[src/rtl/hazard_fwd_unit_pkg.sv]
// rtl/hazard_fwd_unit_pkg.sv - shared widths, MIPS opcodes and forward-select codes
package hazard_fwd_unit_pkg;

  localparam int AWIDTH       = 5;
  localparam int OPCODE_WIDTH = 6;

  localparam logic [OPCODE_WIDTH-1:0] RTYPE = 6'h00;
  localparam logic [OPCODE_WIDTH-1:0] BEQ   = 6'h04;
  localparam logic [OPCODE_WIDTH-1:0] ADDI  = 6'h08;
  localparam logic [OPCODE_WIDTH-1:0] ADDIU = 6'h09;
  localparam logic [OPCODE_WIDTH-1:0] SLTI  = 6'h0a;
  localparam logic [OPCODE_WIDTH-1:0] SLTIU = 6'h0b;
  localparam logic [OPCODE_WIDTH-1:0] ANDI  = 6'h0c;
  localparam logic [OPCODE_WIDTH-1:0] ORI   = 6'h0d;
  localparam logic [OPCODE_WIDTH-1:0] LOAD  = 6'h23;
  localparam logic [OPCODE_WIDTH-1:0] STORE = 6'h2b;

  localparam logic [1:0] FWD_RF  = 2'b00;
  localparam logic [1:0] FWD_WB  = 2'b01;
  localparam logic [1:0] FWD_MEM = 2'b10;

endpackage

[src/rtl/hazard_fwd_unit_if.sv]
// rtl/hazard_fwd_unit_if.sv - ID-side hazard/forwarding bundle between core and hazard unit
interface hazard_fwd_unit_if
  import hazard_fwd_unit_pkg::*;
#(
  parameter int RAW = AWIDTH,
  parameter int OPW = OPCODE_WIDTH
);

  logic           id_valid;
  logic [OPW-1:0] id_opcode;
  logic [RAW-1:0] id_rs;
  logic [RAW-1:0] id_rt;
  logic           id_uses_rs;
  logic           id_uses_rt;
  logic [RAW-1:0] id_wr_addr;
  logic           flush;
  logic           stall;
  logic [1:0]     fwd_a;
  logic [1:0]     fwd_b;
  logic [RAW-1:0] wb_wr_addr;
  logic           wb_wr_en;

  modport master (
    output id_valid, id_opcode, id_rs, id_rt, id_uses_rs, id_uses_rt, id_wr_addr, flush,
    input  stall, fwd_a, fwd_b, wb_wr_addr, wb_wr_en
  );

  modport slave (
    input  id_valid, id_opcode, id_rs, id_rt, id_uses_rs, id_uses_rt, id_wr_addr, flush,
    output stall, fwd_a, fwd_b, wb_wr_addr, wb_wr_en
  );

endinterface

[src/rtl/hazard_fwd_unit_dest_track_stage.sv]
// rtl/hazard_fwd_unit_dest_track_stage.sv - one destination-tracking pipeline stage
module dest_track_stage
  import hazard_fwd_unit_pkg::*;
#(
  parameter int RAW = AWIDTH
) (
  input  logic           clk,
  input  logic           rst_n,
  input  logic           up_valid,
  input  logic [RAW-1:0] up_wr_addr,
  input  logic           up_wr_en,
  input  logic           up_is_load,
  output logic           valid,
  output logic [RAW-1:0] wr_addr,
  output logic           wr_en,
  output logic           is_load
);

  // An invalid upstream slot becomes a fully zeroed bubble so nothing downstream can match it.
  always_ff @(posedge clk or negedge rst_n) begin
    if (!rst_n) begin
      valid   <= 1'b0;
      wr_addr <= '0;
      wr_en   <= 1'b0;
      is_load <= 1'b0;
    end else if (up_valid) begin
      valid   <= 1'b1;
      wr_addr <= up_wr_addr;
      wr_en   <= up_wr_en;
      is_load <= up_is_load;
    end else begin
      valid   <= 1'b0;
      wr_addr <= '0;
      wr_en   <= 1'b0;
      is_load <= 1'b0;
    end
  end

endmodule

[src/rtl/hazard_fwd_unit.sv]
// rtl/hazard_fwd_unit.sv - destination tracking, EX operand forwarding and load-use stall
module hazard_fwd_unit
  import hazard_fwd_unit_pkg::*;
#(
  parameter int RAW = AWIDTH,
  parameter int OPW = OPCODE_WIDTH
) (
  input  logic             clk,
  input  logic             rst_n,
  hazard_fwd_unit_if.slave bus
);

  logic           id_writer;
  logic           id_wr_en;
  logic           id_is_load;
  logic           id_adv;
  logic           stall_c;

  logic           ex_valid, mem_valid, wb_valid;
  logic [RAW-1:0] ex_wr_addr, mem_wr_addr, wb_wr_addr;
  logic           ex_wr_en, mem_wr_en, wb_wr_en;
  logic           ex_is_load, mem_is_load, wb_is_load;

  logic [RAW-1:0] ex_rs;
  logic [RAW-1:0] ex_rt;
  logic           ex_uses_rs;
  logic           ex_uses_rt;

  always_comb begin
    id_writer = 1'b0;
    case (bus.id_opcode)
      LOAD, ADDI, ADDIU, SLTI, SLTIU, ANDI, ORI, RTYPE: id_writer = 1'b1;
      default:                                          id_writer = 1'b0;
    endcase
  end

  // A zero destination never writes, which keeps $0 out of every forward and stall match.
  assign id_wr_en   = id_writer && (bus.id_wr_addr != '0);
  assign id_is_load = (bus.id_opcode == LOAD);
  assign id_adv     = bus.id_valid && !bus.flush && !stall_c;

  assign stall_c = bus.id_valid && !bus.flush &&
                   ex_valid && ex_wr_en && ex_is_load &&
                   ((bus.id_uses_rs && (bus.id_rs == ex_wr_addr)) ||
                    (bus.id_uses_rt && (bus.id_rt == ex_wr_addr)));

  dest_track_stage #(.RAW(RAW)) u_ex (
    .clk        (clk),
    .rst_n      (rst_n),
    .up_valid   (id_adv),
    .up_wr_addr (bus.id_wr_addr),
    .up_wr_en   (id_wr_en),
    .up_is_load (id_is_load),
    .valid      (ex_valid),
    .wr_addr    (ex_wr_addr),
    .wr_en      (ex_wr_en),
    .is_load    (ex_is_load)
  );

  dest_track_stage #(.RAW(RAW)) u_mem (
    .clk        (clk),
    .rst_n      (rst_n),
    .up_valid   (ex_valid),
    .up_wr_addr (ex_wr_addr),
    .up_wr_en   (ex_wr_en),
    .up_is_load (ex_is_load),
    .valid      (mem_valid),
    .wr_addr    (mem_wr_addr),
    .wr_en      (mem_wr_en),
    .is_load    (mem_is_load)
  );

  dest_track_stage #(.RAW(RAW)) u_wb (
    .clk        (clk),
    .rst_n      (rst_n),
    .up_valid   (mem_valid),
    .up_wr_addr (mem_wr_addr),
    .up_wr_en   (mem_wr_en),
    .up_is_load (mem_is_load),
    .valid      (wb_valid),
    .wr_addr    (wb_wr_addr),
    .wr_en      (wb_wr_en),
    .is_load    (wb_is_load)
  );

  always_ff @(posedge clk or negedge rst_n) begin
    if (!rst_n) begin
      ex_rs      <= '0;
      ex_rt      <= '0;
      ex_uses_rs <= 1'b0;
      ex_uses_rt <= 1'b0;
    end else if (id_adv) begin
      ex_rs      <= bus.id_rs;
      ex_rt      <= bus.id_rt;
      ex_uses_rs <= bus.id_uses_rs;
      ex_uses_rt <= bus.id_uses_rt;
    end else begin
      ex_rs      <= '0;
      ex_rt      <= '0;
      ex_uses_rs <= 1'b0;
      ex_uses_rt <= 1'b0;
    end
  end

  function automatic logic [1:0] fwd_select(
    input logic           uses,
    input logic [RAW-1:0] src
  );
    if (uses && mem_valid && mem_wr_en && (mem_wr_addr == src))
      return FWD_MEM;
    else if (uses && wb_valid && wb_wr_en && (wb_wr_addr == src))
      return FWD_WB;
    else
      return FWD_RF;
  endfunction

  assign bus.stall      = stall_c;
  assign bus.fwd_a      = fwd_select(ex_uses_rs, ex_rs);
  assign bus.fwd_b      = fwd_select(ex_uses_rt, ex_rt);
  assign bus.wb_wr_addr = wb_wr_addr;
  assign bus.wb_wr_en   = wb_wr_en;

`ifndef SYNTHESIS
  // A load sitting in MEM with its consumer in EX means the stall bubble was lost.
  always_ff @(posedge clk) begin
    if (rst_n) begin
      assert (!(ex_valid && mem_valid && mem_wr_en && mem_is_load &&
                ((ex_uses_rs && (mem_wr_addr == ex_rs)) ||
                 (ex_uses_rt && (mem_wr_addr == ex_rt)))));
      assert (ex_valid  || (!ex_wr_en  && !ex_is_load  && (ex_wr_addr  == '0)));
      assert (mem_valid || (!mem_wr_en && !mem_is_load && (mem_wr_addr == '0)));
      assert (wb_valid  || (!wb_wr_en  && !wb_is_load  && (wb_wr_addr  == '0)));
    end
  end
`endif

endmodule

[src/flat_wrapper.sv]
// flat-port wrapper written by rule: the top's interface ports become plain ports
module hazard_fwd_unit_flat import hazard_fwd_unit_pkg::*;
#(
  parameter int RAW = AWIDTH,
  parameter int OPW = OPCODE_WIDTH
)
  (clk, rst_n, bus_id_valid, bus_id_opcode, bus_id_rs, bus_id_rt, bus_id_uses_rs, bus_id_uses_rt, bus_id_wr_addr, bus_flush, bus_stall, bus_fwd_a, bus_fwd_b, bus_wb_wr_addr, bus_wb_wr_en);
  hazard_fwd_unit_if #(.RAW(RAW), .OPW(OPW)) bus_i ();
  input  logic clk;
  input  logic rst_n;
  input wire logic [$bits(bus_i.id_valid)-1:0] bus_id_valid;
  input wire logic [$bits(bus_i.id_opcode)-1:0] bus_id_opcode;
  input wire logic [$bits(bus_i.id_rs)-1:0] bus_id_rs;
  input wire logic [$bits(bus_i.id_rt)-1:0] bus_id_rt;
  input wire logic [$bits(bus_i.id_uses_rs)-1:0] bus_id_uses_rs;
  input wire logic [$bits(bus_i.id_uses_rt)-1:0] bus_id_uses_rt;
  input wire logic [$bits(bus_i.id_wr_addr)-1:0] bus_id_wr_addr;
  input wire logic [$bits(bus_i.flush)-1:0] bus_flush;
  output wire logic [$bits(bus_i.stall)-1:0] bus_stall;
  output wire logic [$bits(bus_i.fwd_a)-1:0] bus_fwd_a;
  output wire logic [$bits(bus_i.fwd_b)-1:0] bus_fwd_b;
  output wire logic [$bits(bus_i.wb_wr_addr)-1:0] bus_wb_wr_addr;
  output wire logic [$bits(bus_i.wb_wr_en)-1:0] bus_wb_wr_en;
  assign bus_i.id_valid = bus_id_valid;
  assign bus_i.id_opcode = bus_id_opcode;
  assign bus_i.id_rs = bus_id_rs;
  assign bus_i.id_rt = bus_id_rt;
  assign bus_i.id_uses_rs = bus_id_uses_rs;
  assign bus_i.id_uses_rt = bus_id_uses_rt;
  assign bus_i.id_wr_addr = bus_id_wr_addr;
  assign bus_i.flush = bus_flush;
  assign bus_stall = bus_i.stall;
  assign bus_fwd_a = bus_i.fwd_a;
  assign bus_fwd_b = bus_i.fwd_b;
  assign bus_wb_wr_addr = bus_i.wb_wr_addr;
  assign bus_wb_wr_en = bus_i.wb_wr_en;
  hazard_fwd_unit #(.RAW(RAW), .OPW(OPW)) u_core (.clk(clk), .rst_n(rst_n), .bus(bus_i));
endmodule
[config.mk]
export PLATFORM = ihp-sg13g2
export DESIGN_NAME = hazard_fwd_unit_flat
export DESIGN_NICKNAME = d
export VERILOG_FILES = /design/src/rtl/hazard_fwd_unit_pkg.sv /design/src/rtl/hazard_fwd_unit_if.sv /design/src/rtl/hazard_fwd_unit_dest_track_stage.sv /design/src/rtl/hazard_fwd_unit.sv /design/src/flat_wrapper.sv
export SDC_FILE = /design/constraint.sdc
export NUM_CORES = 1
export LEC_CHECK = 0
export ABC_CLOCK_PERIOD_IN_PS = 1200
export BUFFER_PORTS_ARGS = -buffer_cell sg13g2_buf_2
export CORE_MARGIN = 22
export CORE_UTILIZATION = 50
export DETAILED_ROUTE_END_ITERATION = 8
export GPL_TIMING_DRIVEN = 0
export PLACE_DENSITY = 0.76
export SLEW_MARGIN = 20
export SYNTH_ARGS = -nofsm -noshare
export SYNTH_HDL_FRONTEND = slang
export SYNTH_SLANG_ARGS = --single-unit
[constraint.sdc]
create_clock -name clk -period 1.2 [get_ports clk]
set_input_delay 0.24 -clock clk [delete_from_list [all_inputs] [get_ports clk]]
set_output_delay 0.24 -clock clk [all_outputs]
set_load 0.02 [all_outputs]
Word-level counts from Yosys, hierarchy flattened
Cells that the tools add are included.
W data, S select, Z words.
- bits in registers: 34
- output and inout bits: 11
- equality and inequality tests: 13
- mux-type cells: 19
- reduce and logical (&&, ||, !) cells: 27
- operators by type and width (cell ; count):
    $eq A6 B4 Y1 const B ; 6
    $eq A5 B5 Y1 ; 6
    $mux W5 ; 5
    $logic_and A1 B1 Y1 ; 21
    $mux W1 ; 12
    $reduce_or A8 Y1 ; 1
    $eq A6 B6 Y1 const B ; 1
    $logic_not A6 Y1 ; 1
    $reduce_bool A5 Y1 ; 1
    $mux W2 ; 2
    $logic_not A1 Y1 ; 2
    $logic_or A1 B1 Y1 ; 1

Longest topological paths before layout
Gate-level depths: netlist (run 1).
- depth after elaboration: 9
- mapped depth: 5
- depth with buffers taken out: 4

Cells and area by module
Synthesis (run 1) repeated with hierarchy kept, for this count alone.
- cells, all modules: 148
- area, all modules: 3120.8 µm²
- modules (own cells, without submodules) (module ; times used ; cells an instance ; area each (µm²)):
    hazard_fwd_unit ; 1 ; 103 ; 1754.5
    dest_track_stage ; 3 ; 15 ; 455.4

Worst setup path after synthesis (run 1)
OpenSTA, ideal clock, no wires.
- path kind: register to output
- from: register u_core.u_mem.wr_addr[3]
- to: output bus_fwd_a[0]
- arrival: 0.798 ns
- data required time: 0.960 ns
- setup slack: 0.162 ns
- stages on the path, launching flop included: 5
- cell sequence: dfrbpq_1 xor2_1 nor4_1 and4_1 nor3_1
- word-level cells in the longest chain between the ends: 3
- RTL lines (what ; RTL line ; text):
    from (decl) ; hazard_fwd_unit_dest_track_stage.sv:14 ; output logic [RAW-1:0] wr_addr,
    from (signal assigned) ; hazard_fwd_unit_dest_track_stage.sv:28 ; wr_addr <= up_wr_addr;
    $eq A5 B5 Y1 ; hazard_fwd_unit.sv:109 ; if (uses && mem_valid && mem_wr_en && (mem_wr_addr == src))
    $logic_and A1 B1 Y1 ; hazard_fwd_unit.sv:109 ;
    $mux W2 ; hazard_fwd_unit.sv:109 ;
    to (decl) ; flat_wrapper.sv:20 ; output wire logic [$bits(bus_i.fwd_a)-1:0] bus_fwd_a;
No other way between the ends.

Final worst setup path (run 1)
- from: register u_core.ex_rt[1]
- to: output bus_fwd_b[0]
- word-level cells in the longest chain between the ends: 4
- elaborated cells between the ends (all ways): 6
- classes of those cells: 2 x eq/ne; 2 x mux; 2 x reduce/logical
- RTL lines (what ; RTL line ; text):
    from (decl) ; hazard_fwd_unit.sv:25 ; logic [RAW-1:0] ex_rt;
    from (signal assigned) ; hazard_fwd_unit.sv:94 ; ex_rt <= bus.id_rt;
    $eq A5 B5 Y1 ; hazard_fwd_unit.sv:111 ; else if (uses && wb_valid && wb_wr_en && (wb_wr_addr == src))
    $logic_and A1 B1 Y1 ; hazard_fwd_unit.sv:111 ;
    $mux W1 ; hazard_fwd_unit.sv:111 ;
    $mux W2 * ; hazard_fwd_unit.sv:109 ;
    to (decl) ; flat_wrapper.sv:21 ; output wire logic [$bits(bus_i.fwd_b)-1:0] bus_fwd_b;
Every way passes the cells marked *; elsewhere a longest branch is shown, timed or not.

==> reports/results.tsv, run 1 <==
stage	metric	value	unit
global_routing	grt_pass1_wl	8.58	mm
clock_tree	cts_root_buf	buf_4	
routing	dr_total_vias	1205	
floorplanning	n_tap_cell	0	
clock_tree	cts.sinks	34	
clock_tree	clock_latency	220	ps
critical_path	critPathRequiredTime	960	ps
critical_path	arrival	1040	ps
timing	finalSetupViolCount	5	
timing	setup_slack	-78.0	ps
clock_tree	clk_pin_slew	40	ps
logic_synthesis	ys_types	21	
floorplanning	initial_core_util	53.0	%
routing	drc_errors	0	
floorplanning	io-pin-count	38	
routing	detail-route-antenna-nets	0	
final_layout	final_cell_mix	buf_2 (39), dfrbpq_1 (25), xor2_1 (18), buf_1 (18), and3_1 (17)	
critical_path	path_cells	xor2_1 -> nor4_2 -> and4_1 -> nor3_2 -> buf_2	
placed_design	port_buffers	37	
clock_tree	cts_buffer_depth	2	
timing	worst_pin_slew	237	ps
final_layout	finalNonFillerCells	212	
logic_synthesis	syn_area_per_cell	20.6	sq um
final_layout	syn2layout_area_growth	27.0	%
final_layout	num_antenna_cells	0	
logic_synthesis	yosys_warnings	1	
critical_path	slowest_stage	and4_1	
logic_synthesis	synth_seq_cells	34	
final_layout	final_layout_size_suffix_gt1_share	33.0	%
placed_design	placed_cell_area	3290	sq um
logic_synthesis	synth_area	2880	sq um
timing	rsz0062_at_grt	yes	
power_and_ir_drop	p_leak	135	nW
timing	fanout_violations	0	
clock_tree	numCtsBuffers	9	
logic_synthesis	netlist_instances	140	
timing	relSlewSlack	90.5	%
timing	fmax	782	MHz
global_routing	grt_pass1_vias	1309	
final_layout	final_common_cell	buf_2	
routing	wl_per_cell	26.4	um
routing	via_per_inst	5.68	
run_status	status	complete, but fails checks	
timing	slew_violations	0	
critical_path	criticalPathCategory	flop to output port	
floorplanning	rows	19	
logic_synthesis	synth_fp_nets	167	
placed_design	dpl.hpwl	4.41	mm
critical_path	start_kind	flop	
global_routing	overflow	0	
routing	firstDrtPassIters	4	
timing	timing.final.crit_period	1280	ps
placed_design	dp.cells	187	
floorplanning	dieArea	14400	sq um
critical_path	crit_fanout	2	
global_routing	antenna_found_initial	0	
power_and_ir_drop	power.density	626	nW/um^2
run_status	violations	negative setup slack	
hold_path	hold_class	input pin to flop	
final_layout	final_area	3660	sq um
global_routing	track_usage	5.64	%
logic_synthesis	ys_seq_area_share	57.7	%
final_layout	n_fill_cell	250	
timing	whs	183	ps
run	maxCapViolCount	0	
floorplanning	core_area	5450	sq um
floorplanning	die_y	120	um
timing	finalCritPeriodShare	106	%
floorplanning	die_w	120	um
clock_tree	cts_tree	built	
clock_tree	h-tree-depth	3	
critical_path	worstSetupEndpointType	output port	
critical_path	slowest_delay	210	ps
timing	finalHoldViolations	0	
placed_design	gp_congestion	0.546	
global_routing	grt_max_degree	9	
timing	skew	5.62	ps
power_and_ir_drop	peakVddDrop	0.00363	V
routing	finalWirelength	5.59	mm
final_layout	nets	235	
routing	drt_iter0_drc	89	
==> final cells by class <==
type / count / area [sq um] / area share, %
sequential: 34 / 1680 / 45.9
multi-input combinational: 98 / 1240 / 33.7
timing repair buffer: 57 / 506 / 13.8
clock buffer: 9 / 131 / 3.57
buffer: 4 / 54.4 / 1.49
clock inverter: 6 / 32.7 / 0.892
inverter: 4 / 21.8 / 0.594
==> cells in the mapped netlist <==
cell type	number	share of area, %
nor3_1	4	1.3
nand4_1	5	1.9
nor2b_1	6	1.9
nand2b_1	1	0.31
buf_1	1	0.25
nand3_1	2	0.63
xnor2_1	12	6.0
a22oi_1	1	0.38
buf_2	1	0.31
and2_1	13	4.1
nor4_1	9	3.4
and4_1	3	1.5
nor2_1	3	0.75
nand2_1	2	0.50
inv_1	4	0.75
xor2_1	18	9.1
o21ai_1	1	0.31
dfrbpq_1	34	58
and3_1	17	7.5
buf_4	2	1.0
nand3b_1	1	0.44
==> registers in the layout, indices dropped and copies added (netlist names) <==
register	cells
u_core.u_mem.wr_en	1
u_core.u_wb.wr_en	1
u_core.u_ex.valid	1
u_core.u_ex.is_load	1
u_core.u_ex.wr_addr	5
u_core.u_wb.valid	1
u_core.u_wb.wr_addr	5
u_core.u_mem.wr_addr	5
u_core.ex_rs	5
u_core.u_ex.wr_en	1
u_core.ex_rt	5
u_core.u_mem.valid	1
u_core.ex_uses_rs	1
u_core.ex_uses_rt	1
==> worst max-delay path: cells and delay by family, from the launching register on <==
family,cells,cell delay (ps)
DFF,1,200
and+or+nand+nor,3,410
xor gates and xnor gates,1,110
buffers and inverters,1,100
==> worst paths after layout <==
path	endpoint	cells after the start	slack, ps	from
setup / recovery	bus_fwd_b[0]	5	-80	u_core.ex_rt[1]$_DFF_PN0_
hold / removal	u_core.u_ex.wr_addr[3]$_DFF_PN0_	2	180	bus_id_wr_addr[3]
setup reg to reg	u_core.ex_rs[1]$_DFF_PN0_	7	50	u_core.u_ex.wr_addr[3]$_DFF_PN0_
hold reg to reg	u_core.u_mem.valid$_DFF_PN0_	0	270	u_core.u_ex.valid$_DFF_PN0_
max in group asynchronous	u_core.ex_rt[4]$_DFF_PN0_	5	230	rst_n
min in group asynchronous	u_core.u_ex.wr_addr[3]$_DFF_PN0_	2	300	rst_n
==> timing repair <==
| action | CTS | global route |
|---|---|---|
| setup buffers | 2 | 8 |
| endpoints found under the setup margin | 5 | 21 |
| pin swaps | 10 | 14 |
| hold buffers | 0 | 0 |
| gates resized for setup | 11 | 14 |
==> power breakdown <==
part | switching, W | internal (W)
Sequential | 0.0000177 | 0.00157
Clock | 0.000263 | 0.000289
Combinational | 0.0000772 | 0.0000760
Total | 0.000358 | 0.00193
==> kinds of logic (layout without fill, tap and decap cells) <==
family,count (synthesis),count (layout),share of synthesized area (%)
simple gates,66,66,24.2
flops,34,34,57.7
xor+xnor,30,30,15.1
buf+inv,8,80,2.33
compound gates,2,2,0.691
==> stage by stage <==
stage	setup TNS [ps]	worst slack (ps)	power, W	util, %
6_report	-218	-78.0	0.00229	67.3
5_1_grt	-600	-141	0.00237	67.3
4_1_cts	-226	-72.0	0.00229	64.7
3_5_place_dp	-543	-53.4	0.00173	60.5
3_3_place_gp	0	113	0.00172	59.1
2_1_floorplan	0	162	0.00166	-
==> per-layer routing <==
metal   GRT usage, %  vias up  routed length [um]
Metal3          8.77       19                2360
Metal2          14.4      536                3130
Metal5             0        -                   0
Metal1             -      650                   -
Metal4         0.134        0                  98
Power figures use the tool's default switching activity.
==> run 2, diff against run 1 <==
RECOVER_POWER = 100   (was not set)
==> reports/results.tsv, run 2 (same netlist as run 1, synthesis figures left out) <==
stage	metric	value	unit
critical_path	crit_fanout	2	
power_and_ir_drop	peakVddDrop	0.00363	V
timing	whs	184	ps
run_status	violations	negative setup slack	
run	maxCapViolCount	0	
floorplanning	io-pin-count	38	
clock_tree	clk_pin_slew	40	ps
timing	slew_violations	0	
power_and_ir_drop	p_leak	135	nW
clock_tree	cts_root_buf	buf_4	
routing	dr_total_vias	1210	
timing	skew	5.58	ps
final_layout	final_cell_mix	buf_2 (39), dfrbpq_1 (26), xor2_1 (18), buf_1 (18), and3_1 (17)	
routing	drc_errors	0	
final_layout	finalNonFillerCells	212	
placed_design	gp_congestion	0.546	
timing	worst_pin_slew	237	ps
placed_design	dpl.hpwl	4.41	mm
timing	finalCritPeriodShare	106	%
clock_tree	cts_buffer_depth	2	
global_routing	overflow	0	
placed_design	place_ws	-53.4	ps
placed_design	placed_cell_area	3290	sq um
final_layout	num_antenna_cells	0	
power_and_ir_drop	power.density	626	nW/um^2
routing	finalWirelength	5.60	mm
routing	detail-route-antenna-nets	0	
routing	wl_per_cell	26.4	um
clock_tree	cts.sinks	34	
timing	rsz0062_at_grt	yes	
floorplanning	die_y	120	um
routing	drt_iter0_drc	106	
timing	fmax	783	MHz
critical_path	criticalPathCategory	flop to output port	
global_routing	track_usage	5.64	%
run_status	status	complete, but fails checks	
timing	finalHoldViolations	0	
global_routing	grt_pass1_vias	1309	
floorplanning	rows	19	
routing	via_per_inst	5.71	
global_routing	grt_max_degree	9	
power_and_ir_drop	finalPower	0.00229	W
floorplanning	core_area	5450	sq um
final_layout	final_common_cell	buf_2	
placed_design	port_buffers	37	
timing	timing.final.crit_period	1280	ps
floorplanning	n_tap_cell	0	
critical_path	worstSetupEndpointType	output port	
clock_tree	hold_buffers	0	
floorplanning	initial_core_util	53.0	%
clock_tree	numCtsBuffers	9	
timing	fanout_violations	0	
clock_tree	cts_tree	built	
timing	relSlewSlack	90.5	%
critical_path	start_kind	flop	
final_layout	final_layout_size_suffix_gt1_share	32.5	%
timing	setup_slack	-77.7	ps
critical_path	critPathRequiredTime	960	ps
timing	finalSetupViolCount	5	
floorplanning	die_w	120	um
clock_tree	clock_latency	210	ps
critical_path	arrival	1040	ps
global_routing	grt_pass1_wl	8.58	mm
clock_tree	h-tree-depth	3	
final_layout	syn2layout_area_growth	26.9	%
placed_design	dp.cells	187	
global_routing	antenna_found_initial	0	
hold_path	hold_class	input pin to flop	
floorplanning	dieArea	14400	sq um
final_layout	final_area	3660	sq um
final_layout	nets	235	
routing	firstDrtPassIters	4	
## run 2: what timing repair did
item                                    CTS  global route
gates resized for setup                  11            14
hold endpoints to repair                  0             0
setup buffers                             2             8
endpoints found under the setup margin    5            21
pin swaps                                10            14
cloned                                    0             0
## run 2: worst max-delay path: stages (launching register included)
cell	delay, ps
dfrbpq_1	200
xor2_1	110
nor4_2	160
and4_1	210
nor3_2	40
buf_2	100
## run 2: path summary, 6_finish.rpt
path                            cells past startpoint                               end                              from  slack, ps
worst min register to register                      0       u_core.u_wb.valid$_DFF_PN0_      u_core.u_mem.valid$_DFF_PN0_        280
worst max-delay path                                5                      bus_fwd_b[0]         u_core.ex_rt[1]$_DFF_PN0_        -80
max in group asynchronous                           5         u_core.ex_rt[4]$_DFF_PN0_                             rst_n        240
worst max register to register                      8         u_core.ex_rs[0]$_DFF_PN0_  u_core.u_ex.wr_addr[3]$_DFF_PN0_         50
min in group asynchronous                           2  u_core.u_ex.wr_addr[3]$_DFF_PN0_                             rst_n        300
worst min-delay path                                2  u_core.u_ex.wr_addr[3]$_DFF_PN0_                 bus_id_wr_addr[3]        180
## run 2: final cells by class
cell class / count / area [sq um]
fill: 251 / 1790
buffer: 4 / 54.4
clock inverter: 6 / 32.7
sequential: 34 / 1680
timing repair buffer: 57 / 506
multi-input combinational: 98 / 1240
clock buffer: 9 / 131
inverter: 4 / 21.8
## run 2: power by group
group | internal, W | switching (W)
logic | 0.0000760 | 0.0000772
registers | 0.00157 | 0.0000177
clock network | 0.000289 | 0.000263
## run 2: through the flow
stage	utilization, %	setup TNS, ps
detailed placement	60.5	-543
CTS	64.7	-226
global placement	59.1	0
floorplan	-	0
finish	67.2	-215
global route	67.2	-732
## run 2: layer usage
layer   GRT usage (%)  wire, um  vias up
Metal3           8.77      2360       28
Metal5              0         0        -
Metal4          0.134       116        0
Metal1              -         -      651
Metal2           14.4      3120      531
==> run 3, diff against run 2 <==
==> constraint.sdc (replaced) <==
create_clock -name clk -period 1.2 [get_ports clk]
set_input_delay 0.06 -clock clk [delete_from_list [all_inputs] [get_ports clk]]
set_output_delay 0.06 -clock clk [all_outputs]
set_load 0.02 [all_outputs]
==> reports/results.tsv, run 3 (same netlist as run 1, synthesis figures left out) <==
stage	metric	value	unit
clock_tree	cts_tree	built	
critical_path	crit_fanout	8	
floorplanning	io-pin-count	38	
run	maxCapViolCount	0	
final_layout	final_layout_size_suffix_gt1_share	22.0	%
clock_tree	h-tree-depth	3	
clock_tree	numCtsBuffers	9	
critical_path	cp_top_family	buffers and inverters	
floorplanning	rows	19	
timing	relSlewSlack	90.6	%
timing	finalCritPeriodShare	95.2	%
timing	fanout_violations	0	
critical_path	worstSetupEndpointType	flop	
floorplanning	die_w	120	um
timing	finalSetupViolCount	0	
routing	finalWirelength	5.57	mm
clock_tree	clk_pin_slew	40	ps
clock_tree	cts.sinks	34	
placed_design	port_buffers	37	
routing	via_per_inst	5.82	
routing	dr_total_vias	1246	
global_routing	grt_pass1_wl	8.50	mm
run_status	status	complete, no violations	
timing	timing.final.crit_period	1140	ps
timing	fmax	875	MHz
global_routing	antenna_found_initial	0	
routing	wl_per_cell	26.0	um
global_routing	overflow	0	
floorplanning	initial_core_util	53.0	%
routing	firstDrtPassIters	4	
floorplanning	core_area	5450	sq um
final_layout	final_core_util	67.0	%
critical_path	slowest_delay	340	ps
placed_design	dpl.hpwl	4.41	mm
placed_design	placed_cell_area	3290	sq um
final_layout	final_common_cell	dfrbpq_1	
critical_path	arrival	1230	ps
timing	worst_pin_slew	235	ps
clock_tree	clock_latency	220	ps
routing	drt_iter0_drc	138	
timing	skew	5.18	ps
clock_tree	cts_buffer_depth	2	
final_layout	nets	237	
final_layout	num_antenna_cells	0	
floorplanning	dieArea	14400	sq um
global_routing	grt_pass1_vias	1303	
critical_path	start_kind	input pin	
timing	finalHoldViolations	0	
final_layout	syn2layout_area_growth	26.5	%
hold_path	hold_class	input pin to flop	
timing	setup_tns	0	ps
placed_design	gp_congestion	0.546	
final_layout	final_area	3650	sq um
critical_path	criticalPathCategory	input pin to flop	
power_and_ir_drop	p_leak	135	nW
critical_path	slowest_stage	dlygate4sd3_1	
global_routing	track_usage	5.59	%
critical_path	path_cells	dlygate4sd3_1 -> buf_2 -> xor2_1 -> nor4_1 -> a22oi_1 -> buf_4 -> buf_2 -> and3_1	
clock_tree	cts_root_buf	buf_4	
routing	detail-route-antenna-nets	0	
final_layout	n_fill_cell	258	
floorplanning	die_y	120	um
power_and_ir_drop	power.density	628	nW/um^2
critical_path	critPathRequiredTime	1290	ps
critical_path	crit_top_cell	buf_2	
routing	drc_errors	0	
power_and_ir_drop	peakVddDrop	0.00192	V
global_routing	grt_max_degree	9	
critical_path	path_buf_inv	4	
final_layout	final_cell_mix	dfrbpq_1 (32), buf_2 (31), buf_1 (20)	
floorplanning	n_tap_cell	0	
timing	slew_violations	0	
==> run 3: what timing repair did <==
action                                  4_1_cts  5_1_grt
endpoints found under the hold margin         2        8
hold buffers                                  2        8
endpoints found under the setup margin        0       18
setup buffers                                 0        2
resized for setup                             0        7
==> run 3: stage by stage <==
stage	std cells	hold slack (ps)	worst slack (ps)	power [W]
after detailed placement	187	223	15.5	0.00173
final	214	15.2	57.6	0.00229
after CTS	204	0.145	7.47	0.00228
after global placement	177	221	228	0.00172
after global routing	214	0.337	-10.4	0.00237
after floorplan	140	150	326	0.00166
==> run 3: path summary, 6_finish.rpt <==
| check | depth (start not counted) | end | startpoint | slack (ps) |
|---|---|---|---|---|
| setup / recovery | 8 | u_core.ex_rs[1]$_DFF_PN0_ | bus_id_rs[3] | 60 |
| hold / removal | 2 | u_core.ex_rt[1]$_DFF_PN0_ | bus_id_rt[1] | 20 |
| setup reg to reg | 6 | u_core.ex_rs[1]$_DFF_PN0_ | u_core.u_ex.wr_addr[1]$_DFF_PN0_ | 70 |
| hold reg to reg | 0 | u_core.u_mem.valid$_DFF_PN0_ | u_core.u_ex.valid$_DFF_PN0_ | 270 |
| max in group asynchronous | 5 | u_core.ex_rt[4]$_DFF_PN0_ | rst_n | 420 |
| min in group asynchronous | 2 | u_core.u_ex.wr_addr[3]$_DFF_PN0_ | rst_n | 120 |
==> run 3: cell type report <==
class	count	area (sq um)	share of cell area, %
Clock inverter	6	32.7	0.895
Inverter	4	21.8	0.596
Buffer	4	45.4	1.24
Sequential cell	34	1670	45.7
Timing Repair Buffer	59	573	15.7
Multi-Input combinational cell	98	1180	32.3
Clock buffer	9	131	3.58
==> run 3: layer usage <==
| layer | wire length [um] | track usage (%) | vias to the layer above | part of all wire (%) |
|---|---|---|---|---|
| Metal4 | 108 | 0.101 | 2 | 1.9 |
| Metal3 | 2360 | 8.69 | 28 | 42 |
| Metal2 | 3100 | 14.3 | 561 | 56 |
| Metal1 | - | - | 655 | - |
| Metal5 | 1 | 0 | - | 0.018 |
==> run 3: worst reg2reg max path, delay by kind of cell (launching register included) <==
family / cells / stage delay, ps
AOI/OAI and AO/OA: 1 / 130
xor gates and xnor gates: 1 / 190
buffers and inverters: 2 / 250
DFF: 1 / 220
and+or+nand+nor: 2 / 230
==> run 3: report_power, final <==
group | switching [W] | internal, W | total, W
sequential | 0.0000179 | 0.00157 | 0.00158
combinational | 0.0000722 | 0.0000871 | 0.000159
clock | 0.000259 | 0.000289 | 0.000549
total | 0.000350 | 0.00194 | 0.00229
